**src/rtl/fetch_stage.sv**
```systemverilog
// Y86-64 fetch stage: PC select, instruction split/align, next-PC prediction,
// and the F/D pipeline register.
module fetch_stage #(
  parameter int          ADDR_W = 64,
  parameter logic [3:0]  RNONE  = 4'hF
) (
  input  logic              clk,
  input  logic              rst_n,
  output logic [ADDR_W-1:0] PC_o,
  input  logic [79:0]       instr,
  input  logic              imem_error,
  input  logic [3:0]        M_icode,
  input  logic              M_Cnd,
  input  logic [ADDR_W-1:0] M_valA,
  input  logic [3:0]        W_icode,
  input  logic [ADDR_W-1:0] W_valM,
  input  logic              F_stall,
  input  logic              D_stall,
  input  logic              D_bubble,
  output logic [2:0]        D_stat,
  output logic [3:0]        D_icode,
  output logic [3:0]        D_ifun,
  output logic [3:0]        D_rA,
  output logic [3:0]        D_rB,
  output logic [63:0]       D_valC,
  output logic [ADDR_W-1:0] D_valP
);

  localparam logic [3:0] I_HALT = 4'h0, I_NOP = 4'h1, I_JXX = 4'h7,
                         I_CALL = 4'h8, I_RET = 4'h9;
  localparam logic [2:0] S_AOK = 3'd1, S_HLT = 3'd2, S_ADR = 3'd3, S_INS = 3'd4;

  logic [ADDR_W-1:0] pred_pc_q, pred_pc_d;
  logic [ADDR_W-1:0] f_pc, f_valp;
  logic [3:0]        f_icode, f_ifun, f_ra, f_rb;
  logic [63:0]       valc_raw, f_valc;
  logic [2:0]        f_stat;
  logic              instr_valid, need_regids, need_valc;

  always_comb begin
    if (M_icode == I_JXX && !M_Cnd) f_pc = M_valA;
    else if (W_icode == I_RET)      f_pc = W_valM;
    else                            f_pc = pred_pc_q;
  end
  assign PC_o = f_pc;

  assign f_icode = imem_error ? I_NOP : instr[79:76];
  assign f_ifun  = imem_error ? 4'h0  : instr[75:72];

  assign instr_valid = (f_icode <= 4'hB);

  always_comb begin
    need_regids = 1'b0;
    need_valc   = 1'b0;
    case (f_icode)
      4'h2, 4'h3, 4'h4, 4'h5, 4'h6, 4'hA, 4'hB: need_regids = 1'b1;
      default: need_regids = 1'b0;
    endcase
    case (f_icode)
      4'h3, 4'h4, 4'h5, 4'h7, 4'h8: need_valc = 1'b1;
      default: need_valc = 1'b0;
    endcase
  end

  assign f_ra = need_regids ? instr[71:68] : RNONE;
  assign f_rb = need_regids ? instr[67:64] : RNONE;

  // Byte k of the window sits at instr[79-8k -: 8]; the constant starts at byte 1 or 2.
  for (genvar gi = 0; gi < 8; gi++) begin : g_valc
    assign valc_raw[8*gi +: 8] = need_regids ? instr[79-8*(gi+2) -: 8]
                                             : instr[79-8*(gi+1) -: 8];
  end
  assign f_valc = need_valc ? valc_raw : 64'd0;

  assign f_valp = f_pc + ADDR_W'(1) + ADDR_W'(need_regids) + (need_valc ? ADDR_W'(8) : ADDR_W'(0));

  assign pred_pc_d = (f_icode == I_JXX || f_icode == I_CALL) ? ADDR_W'(f_valc) : f_valp;

  always_comb begin
    if (imem_error)             f_stat = S_ADR;
    else if (!instr_valid)      f_stat = S_INS;
    else if (f_icode == I_HALT) f_stat = S_HLT;
    else                        f_stat = S_AOK;
  end

  always_ff @(posedge clk) begin
    if (!rst_n)        pred_pc_q <= '0;
    else if (!F_stall) pred_pc_q <= pred_pc_d;
  end

  always_ff @(posedge clk) begin
    if (!rst_n || (!D_stall && D_bubble)) begin
      D_stat  <= S_AOK;
      D_icode <= I_NOP;
      D_ifun  <= 4'h0;
      D_rA    <= RNONE;
      D_rB    <= RNONE;
      D_valC  <= '0;
      D_valP  <= '0;
    end else if (!D_stall) begin
      D_stat  <= f_stat;
      D_icode <= f_icode;
      D_ifun  <= f_ifun;
      D_rA    <= f_ra;
      D_rB    <= f_rb;
      D_valC  <= f_valc;
      D_valP  <= f_valp;
    end
  end

endmodule

```
**config.mk**
```make
export PLATFORM = ihp-sg13g2
export DESIGN_NAME = fetch_stage
export DESIGN_NICKNAME = d
export VERILOG_FILES = /design/src/rtl/fetch_stage.sv
export SDC_FILE = /design/constraint.sdc
export NUM_CORES = 1
export LEC_CHECK = 0
export ABC_AREA = 1
export BUFFER_PORTS_ARGS = -buffer_cell sg13g2_buf_2
export CORE_MARGIN = 22
export CORE_UTILIZATION = 35
export DETAILED_ROUTE_END_ITERATION = 16
export PLACE_DENSITY = 0.61
export SYNTH_ARGS = -nofsm -noshare
export SYNTH_HDL_FRONTEND = slang
export SYNTH_SLANG_ARGS = --single-unit
```
**constraint.sdc**
```tcl
create_clock -name clk -period 3.2 [get_ports clk]
set_input_delay 0.16 -clock clk [delete_from_list [all_inputs] [get_ports clk]]
set_output_delay 0.16 -clock clk [all_outputs]
set_load 0.02 [all_outputs]
```
==> flow_summary.ini, run 1 <==
[outcome]
status = finished clean

[critical_path]
crit_fanout = 4
worstPathRequired_ps = 3390
endpoint_kind = register
arrival_ps = 3080
critPathKind = register to register
cp-start-kind = register
r2r_setup_slack_ps = 300

[pwr]
powerDensity_mw_per_mm2 = 219.4
power_leakage_uw = 2.357
ir_worst_vdd_uv = 8370

[detailed_routing]
routed_via_density = 5.700
vias = 14710
firstDrtPassIters = 4
drtIter0Drc = 760
drc_errors = 0
routedWlPerCell_microns = 31.02
drtAntennaViolNets = 0
wl_metal2_microns = 38730
wl_metal3_microns = 37380
wirelength_microns = 80060
dr_wl_metal4_microns = 3894

[sta]
drv_fanout = 0
finalClockSkew_ps = 6.792
final_max_slew_viol_count = 0
worst_pin_slew_ps = 570.7
max-slew-margin-rel_pct = 77.24
finalCritPeriodShare_pct = 90.53
setup_tns_ps = 0
rsz0062_at_grt = no
clock.fmax_mhz = 345.2
setup_viol = 0
period_needed_ps = 2897
hold_viol_final = 0

[yosys]
synth_top_area_share_pct = 43.25
synth-seq-cells = 211
synthTopCellsByArea = dfrbpq_1 43%, a21oi_1 12%, nand2_1 9.3%, o21ai_1 7.6%, inv_1 5.6%
syn_area_per_cell_sq_um = 13.05
netlist_area_sq_mm = 0.02390
yosys.cell_types.count = 30
ys_warn_count = 1
yosysTopAreaCell = dfrbpq_1
ys_seq_area_share_pct = 43.25
syn_inst = 1831

[final_layout]
fillers = 4289
fin_util_pct = 46.65
area_growth_pct = 30.98
fin_area_sq_mm = 0.03131
drive_above_1_share_pct = 20.26
final_common_cell = buf_2
seqCellArea_sq_mm = 0.01034
final_cell_mix = 441 x buf_2, 327 x a21oi_1, 307 x nand2_1
fin_nets = 2804
antenna_cells = 0
multi_input_area_sq_mm = 0.01097

[global_routing]
grt_pass1_vias = 15100
grt_remaining_overflow = 0
grt_pass1_wl_microns = 114800
grt_use_total_pct = 10.90
antenna_found_initial = 0
grt_max_degree = 9

[clock_tree]
clock_latency_ps = 310
cts_tree = built
cts_hold_buf = 0
cts_max_level = 2
clock-root-buffer = buf_8
cts_resized = 0
postCtsSetupBuffers = 0
clkTransAtPathRegs_ps = 30
cts_buffers = 32
clk_path_buf_depth = 3
cts_sinks = 211

[min_path]
hold_path.class = input port to register

[placement]
io_buffers = 433
gpl.final_weighted_congestion = 0.6210
dp_hpwl_microns = 69390
dpl_cell_area_sq_mm = 0.02987

[floorplan]
core_area_sq_mm = 0.06712
die-height_microns = 305.3
rows = 68
initial_core_util_pct = 35.61
pin_count = 434
die_w_microns = 305.3
dieArea_sq_mm = 0.09323
tapCellCount = 0

[flow_run]
maxCapViolCount = 0
through the flow:
stage / power (uW) / cells / worst slack (ps) / hold slack (ps)
5_1_grt: 7084 / 2581 / 50.62 / 3.395
4_1_cts: 6888 / 2581 / 321.5 / 3.716
6_report: 6870 / 2581 / 303.1 / 46.22
2_1_floorplan: 4242 / 2041 / 739.6 / 266.4
3_5_place_dp: 4650 / 2547 / -0.6954 / 297.9
3_3_place_gp: 4639 / 2547 / 84.88 / 293.2
worst max-delay path, cell delays in order (launching register included):
cell and delay, ps:
dfrbpq_1 190, nand2b_1 90, nand3_1 110, nand2_2 70, nand3_1 160, nand2_2 60
nand4_1 240, nor2_2 130, nand2_2 70, nor2b_2 120, nand2_2 100, nor3_2 220
nand3_1 230, nor3_2 190, nand3_1 180, nor3_2 240, nand3_1 170, a21oi_1 120
a21oi_1 50, nor2_1 50
power by group:
| group | switching (uW) | internal [uW] |
|---|---|---|
| sequential | 46.6 | 3710 |
| combinational | 574 | 299 |
| clock | 819 | 1420 |
cell type report:
type	instances	share of cell area (%)
multi-input combinational	1219	35.04
tie	211	4.891
sequential	211	33.02
timing repair buffer	655	18.05
inverter	251	4.416
clock buffer	34	4.578
per-layer routing:
metal	part of all wire [%]	GRT usage, %
Metal2	48	25.53
Metal3	47	18.26
Metal4	4.9	0.5563
Metal5	0.059	0
sequential cells by signal (all words and copies together), names as in the netlist:
name	cells
D_valC	64
D_valP	64
pred_pc_q	64
D_icode	4
D_ifun	4
D_rA	4
D_rB	4
D_stat	3
logic make-up after synthesis:
logic type / Yosys count / synth area share (%)
and+or+nand+nor: 563 / 19.27
AOI/OAI and AO/OA: 607 / 23.65
xor gates and xnor gates: 49 / 2.976
DFF: 211 / 43.25
buffers and inverters: 400 / 10.83
other: 1 / 0.03037
synth_stat cells, drive strengths merged:
library cell / n
nand3b: 1
o21ai: 200
nand4: 10
nand2: 324
and3: 4
a22oi: 78
nor2: 69
nor4: 4
nor3: 28
tiehi: 1
xnor2: 41
xor2: 8
nor2b: 7
inv: 251
nand3: 96
a21o: 2
nand2b: 14
a21oi: 327
and2: 6
buf: 149
dfrbpq: 211
path summary, 6_finish.rpt:
path                 start            end  cells past startpoint
min              instr[75]      D_ifun[3]                      3
max reg2reg   pred_pc_q[1]     D_valP[62]                     19
max           pred_pc_q[1]     D_valP[62]                     19
min reg2reg  pred_pc_q[32]  pred_pc_q[32]                      2
(Power assumes the default switching activity.)
==> run 2: changes to the inputs <==
--- a/config.mk
+++ b/config.mk
@@ -5,7 +5,7 @@
 export SDC_FILE = /design/constraint.sdc
 export NUM_CORES = 1
 export LEC_CHECK = 0
-export ABC_AREA = 1
+export ABC_AREA = 0
 export BUFFER_PORTS_ARGS = -buffer_cell sg13g2_buf_2
 export CORE_MARGIN = 22
 export CORE_UTILIZATION = 35
==> run 2 against run 1 <==
Net effect:
- register-to-register slack better by 590 ps
- routed wire length is 16% higher
- total power shrank 1.8%
- area after synthesis is 6.3% higher
- utilization decreased by 2.3 points
- global-route usage rose by 0.94 points
- critical path type is now input port to register
- largest cell class unchanged
- largest power group unchanged
==> flow_summary.ini, run 2 <==
[outcome]
status = finished clean

[final_layout]
instances_no_fill = 2386
area_growth_pct = 26.07
drive_above_1_share_pct = 21.00
fin_nets = 2609
fillers = 4561
final_common_cell = buf_2
fin_util_pct = 44.33
final_cell_mix = 439 x buf_2, 226 x nand2_1, 211 x dfrbpq_1, 211 x tiehi, 190 x a21oi_1
antenna_cells = 0
reg_top3 = D_valC (64), D_valP (64), pred_pc_q (64)

[floorplan]
die-height_microns = 313.5
pin_count = 434
tapCellCount = 0
initial_core_util_pct = 35.17
core_area_sq_mm = 0.07227
die_w_microns = 313.5
rows = 71
dieArea_sq_mm = 0.09826

[global_routing]
grt_max_degree = 9
grt_use_total_pct = 11.85
grt_pass1_wl_microns = 126600
grt_pass1_vias = 15080
antenna_found_initial = 0
grt_remaining_overflow = 0

[yosys]
ys_warn_count = 1
synth_top_area_share_pct = 40.68
netlist_area_sq_mm = 0.02541
synth_commonest_cells = 226 x nand2_1, 211 x dfrbpq_1, 190 x a21oi_1, 160 x o21ai_1, 144 x buf_1
yosysTopAreaCell = dfrbpq_1
syn_inst = 1704
yosys.cell_types.count = 35
ys.flop_type = dfrbpq_1
synthMostInstantiatedCell = nand2_1
ys_seq_area_share_pct = 40.68
syn_area_per_cell_sq_um = 14.91
synth-seq-cells = 211
synthTopCellsByArea = dfrbpq_1 41%, mux2_1 9.3%, a21oi_1 6.8%, nand2_1 6.5%, o21ai_1 5.7%

[critical_path]
endpoint_kind = register
worstPathRequired_ps = 3400
crit_fanout = 8
r2r_setup_slack_ps = 890
cp-start-kind = input port
startpoint = M_icode[3]
arrival_ps = 2820
critPathKind = input port to register
r2r_start = pred_pc_q[14]

[sta]
finalClockSkew_ps = 16.92
timing.hold.ws_ps = 29.47
worst_pin_slew_ps = 584.7
clock.fmax_mhz = 382.2
period_needed_ps = 2617
hold_viol_final = 0
finalCritPeriodShare_pct = 81.77
max-slew-margin-rel_pct = 76.68
drv_fanout = 0
setup_tns_ps = 0
rsz0062_at_grt = no
final_max_slew_viol_count = 0
setup_viol = 0

[clock_tree]
cts_tree = built
clk_path_buf_depth = 3
cts_sinks = 211
clock_latency_ps = 340
cts_hold_buf = 3
postCtsSetupBuffers = 0
clkTransAtPathRegs_ps = 30
clock-root-buffer = buf_8
cts_max_level = 2
cts_buffers = 32
cts_resized = 0

[pwr]
p_total_uw = 6749
ir_worst_vdd_uv = 6145
power_leakage_uw = 2.648
powerDensity_mw_per_mm2 = 210.7

[detailed_routing]
drtIter0Drc = 1026
vias = 14910
drtAntennaViolNets = 0
routedWlPerCell_microns = 38.78
firstDrtPassIters = 5
routed_via_density = 6.249
wirelength_microns = 92530
drc_errors = 0

[flow_run]
maxCapViolCount = 0

[placement]
gpl.final_weighted_congestion = 0.6129
place_inst = 2349
io_buffers = 433
dp_hpwl_microns = 78960

[min_path]
hold_start = instr[72]
hold_path.class = input port to register
## run 2: cell count changes after synthesis, sizes merged, moves of 19 or more
cell   previous run  this run
nor4              4        34
nand2           324       228
o21ai           200       160
a22oi            78        54
nor2             69        99
nand3            96        62
nor3             28        47
buf             149       195
a21oi           327       190
and2              6        83
inv             251        28
mux2              0       130
## run 2: per-stage QoR
step	instance area, sq um	setup slack [ps]
finish	32040	583.5
global route	32040	401.5
CTS	32040	650.0
detailed placement	30560	288.9
global placement	30560	358.9
floorplan	26940	1206
## run 2: final cells by class
class / count / area [sq um] / area share (%)
Multi-Input combinational cell: 1269 / 13150 / 41.05
Sequential cell: 211 / 10340 / 32.26
Timing Repair Buffer: 633 / 5432 / 16.96
Clock buffer: 34 / 1433 / 4.474
Tie cell: 211 / 1531 / 4.780
Inverter: 28 / 152.4 / 0.4757
## run 2: cell families after synthesis
logic type	Yosys count	synth area share, %
mux	130	9.282
simple gates	651	22.99
other cells	1	0.02856
xor+xnor	54	3.084
buf+inv	223	7.547
compound gates	434	16.39
flops	211	40.68
## run 2: worst paths after layout
check,endpoint,cells after the start
max,pred_pc_q[22],15
min,D_ifun[0],3
max reg2reg,pred_pc_q[48],10
min reg2reg,pred_pc_q[10],2
## run 2: routing by layer
layer   routed length [microns]  up-vias  global-route usage [%]
Metal1                        -     7222                       -
Metal2                    43900     7073                   27.43
Metal3                    43000      612                   19.85
Metal4                     5603        4                  0.9487
Metal5                       33        -                       0
## run 2: critical path, cell delays in order
cell      delay (ps)
buf_2             60
nand2b_2         130
nor3_2           280
buf_1            200
buf_1            180
buf_1            240
a22oi_1          160
a22oi_1          100
o21ai_1          130
buf_1            180
a21oi_1          440
buf_1            210
nand3_1          120
xor2_1           140
o21ai_1           90
## run 2: power by group
| part | switching (uW) | total, uW | internal [uW] |
|---|---|---|---|
| logic | 494 | 788 | 294 |
| registers | 30.6 | 3680 | 3650 |
| clock network | 856 | 2280 | 1420 |
==> run 3: changes to the inputs <==
==> constraint.sdc (replaced) <==
create_clock -name clk -period 2.6 [get_ports clk]
set_input_delay 0.13 -clock clk [delete_from_list [all_inputs] [get_ports clk]]
set_output_delay 0.13 -clock clk [all_outputs]
set_load 0.02 [all_outputs]
==> run 3 against run 2 <==
Net effect:
- cell count increased by 1.4%
- sequential power increased by 23%
- register-to-register slack got worse by 370 ps
- via count increased by 1.5%
- clock skew about the same
- critical path type unchanged
- sequential cell count unchanged
- die area unchanged
- largest cell class unchanged
- design area increased by 1.2%
- setup slack got worse by 150 ps
- combinational power increased by 25%
==> flow_summary.ini, run 3 (synthesized netlist as in run 2, its figures left out) <==
[global_routing]
grt_use_total_pct = 12.03
grt_remaining_overflow = 0
grt_max_degree = 9
antenna_found_initial = 0
grt_pass1_vias = 15210
grt_pass1_wl_microns = 129500

[final_layout]
final_cell_mix = 449 x buf_2, 226 x nand2_1, 211 x dfrbpq_1, 211 x tiehi, 203 x buf_1
final_common_cell = buf_2
antenna_cells = 0
area_growth_pct = 27.58
fin_util_pct = 44.86
reg_top3 = D_valC (64), D_valP (64), pred_pc_q (64)
fin_nets = 2643
drive_above_1_share_pct = 21.49

[placement]
gpl.final_weighted_congestion = 0.6100
dp_hpwl_microns = 80520
io_buffers = 433

[sta]
setup_viol = 0
rsz0062_at_grt = no
max-slew-margin-rel_pct = 77.77
hold_viol_final = 0
final_max_slew_viol_count = 0
clock.fmax_mhz = 462.2
finalClockSkew_ps = 16.70
period_needed_ps = 2164
worst_pin_slew_ps = 557.3
setup_tns_ps = 0
drv_fanout = 0
finalCritPeriodShare_pct = 83.22

[pwr]
powerDensity_mw_per_mm2 = 256.1
ir_worst_vdd_uv = 6470
p_total_uw = 8305
power_leakage_uw = 2.631

[critical_path]
critPathSlowestCell = or4_1
worstPathRequired_ps = 2800
worst_r2r_path_depth = 10
critPathKind = input port to register
max_stage_delay_ps = 360
cp_cell_sequence = buf_2, nand2b_2, nor3_2, buf_1, buf_1, o21ai_1, or4_1, or4_1, buf_8, nor4_2, xnor2_1, a21oi_1
endpoint_kind = register
cp-start-kind = input port
crit_fanout = 8
arrival_ps = 2360

[outcome]
status = finished clean

[clock_tree]
clkTransAtPathRegs_ps = 30
cts_sinks = 211
clk_path_buf_depth = 3
clock_latency_ps = 320
cts_max_level = 2
cts_tree = built
cts_resized = 0
clock-root-buffer = buf_8
cts_buffers = 32

[min_path]
hold_path.class = input port to register
hold_depth = 3

[detailed_routing]
wirelength_microns = 93630
routed_via_density = 6.254
drtIter0Drc = 1080
firstDrtPassIters = 5
routedWlPerCell_microns = 38.69
drtAntennaViolNets = 0
vias = 15140
drc_errors = 0

[floorplan]
dieArea_sq_mm = 0.09826
die-height_microns = 313.5
pin_count = 434
rows = 71
core_area_sq_mm = 0.07227
tapCellCount = 0
die_w_microns = 313.5
initial_core_util_pct = 35.17

[flow_run]
maxCapViolCount = 0
-- run 3: critical path, delay by kind of cell --
kind                   cells  cell delay (ps)
AO/OA/AOI/OAI              2              280
XOR/XNOR                   1              150
buffers and inverters      4              620
AND/OR/NAND/NOR            5             1170
-- run 3: cell type report --
class | count | area (sq um)
fill | 4547 | 39850
tie | 211 | 1531
clock buffer | 34 | 1433
sequential | 211 | 10340
timing repair buffer | 667 | 5817
multi-input combinational | 1269 | 13150
inverter | 28 | 152.4
-- run 3: worst paths after layout --
kind / startpoint / slack (ps) / end
setup reg to reg: pred_pc_q[8] / 520 / D_valP[51]
hold reg to reg: pred_pc_q[10] / 290 / pred_pc_q[10]
hold / removal: F_stall / 50 / pred_pc_q[15]
setup / recovery: M_icode[3] / 440 / D_valP[62]
-- run 3: power breakdown --
part / internal [uW] / switching, uW
clock: 1750 / 1030
combinational: 370 / 617
sequential: 4490 / 39.0
-- run 3: metrics by stage --
step,std cells,setup slack (ps),hold slack (ps),area (sq um)
floorplan,1914,635.9,254.3,26940
global placement,2382,169.5,281.3,30920
detailed placement,2382,141.5,290.4,30920
CTS,2420,488.4,21.05,32420
global route,2420,330.4,33.98,32420
finish,2420,436.3,52.34,32420
-- run 3: what timing repair did --
action,4_1_cts,5_1_grt
endpoints found under the hold margin,4,0
hold buffers,4,0
setup buffers,0,0
-- run 3: layer usage --
metal / share of wire [%] / track usage, % / vias to the layer above / routed length (microns)
Metal4: 6.0 / 1.127 / 4 / 5642
Metal5: 0.0085 / 0 / - / 8
Metal1: - / - / 7296 / -
Metal2: 47 / 27.47 / 7214 / 43970
Metal3: 47 / 20.32 / 621 / 44010
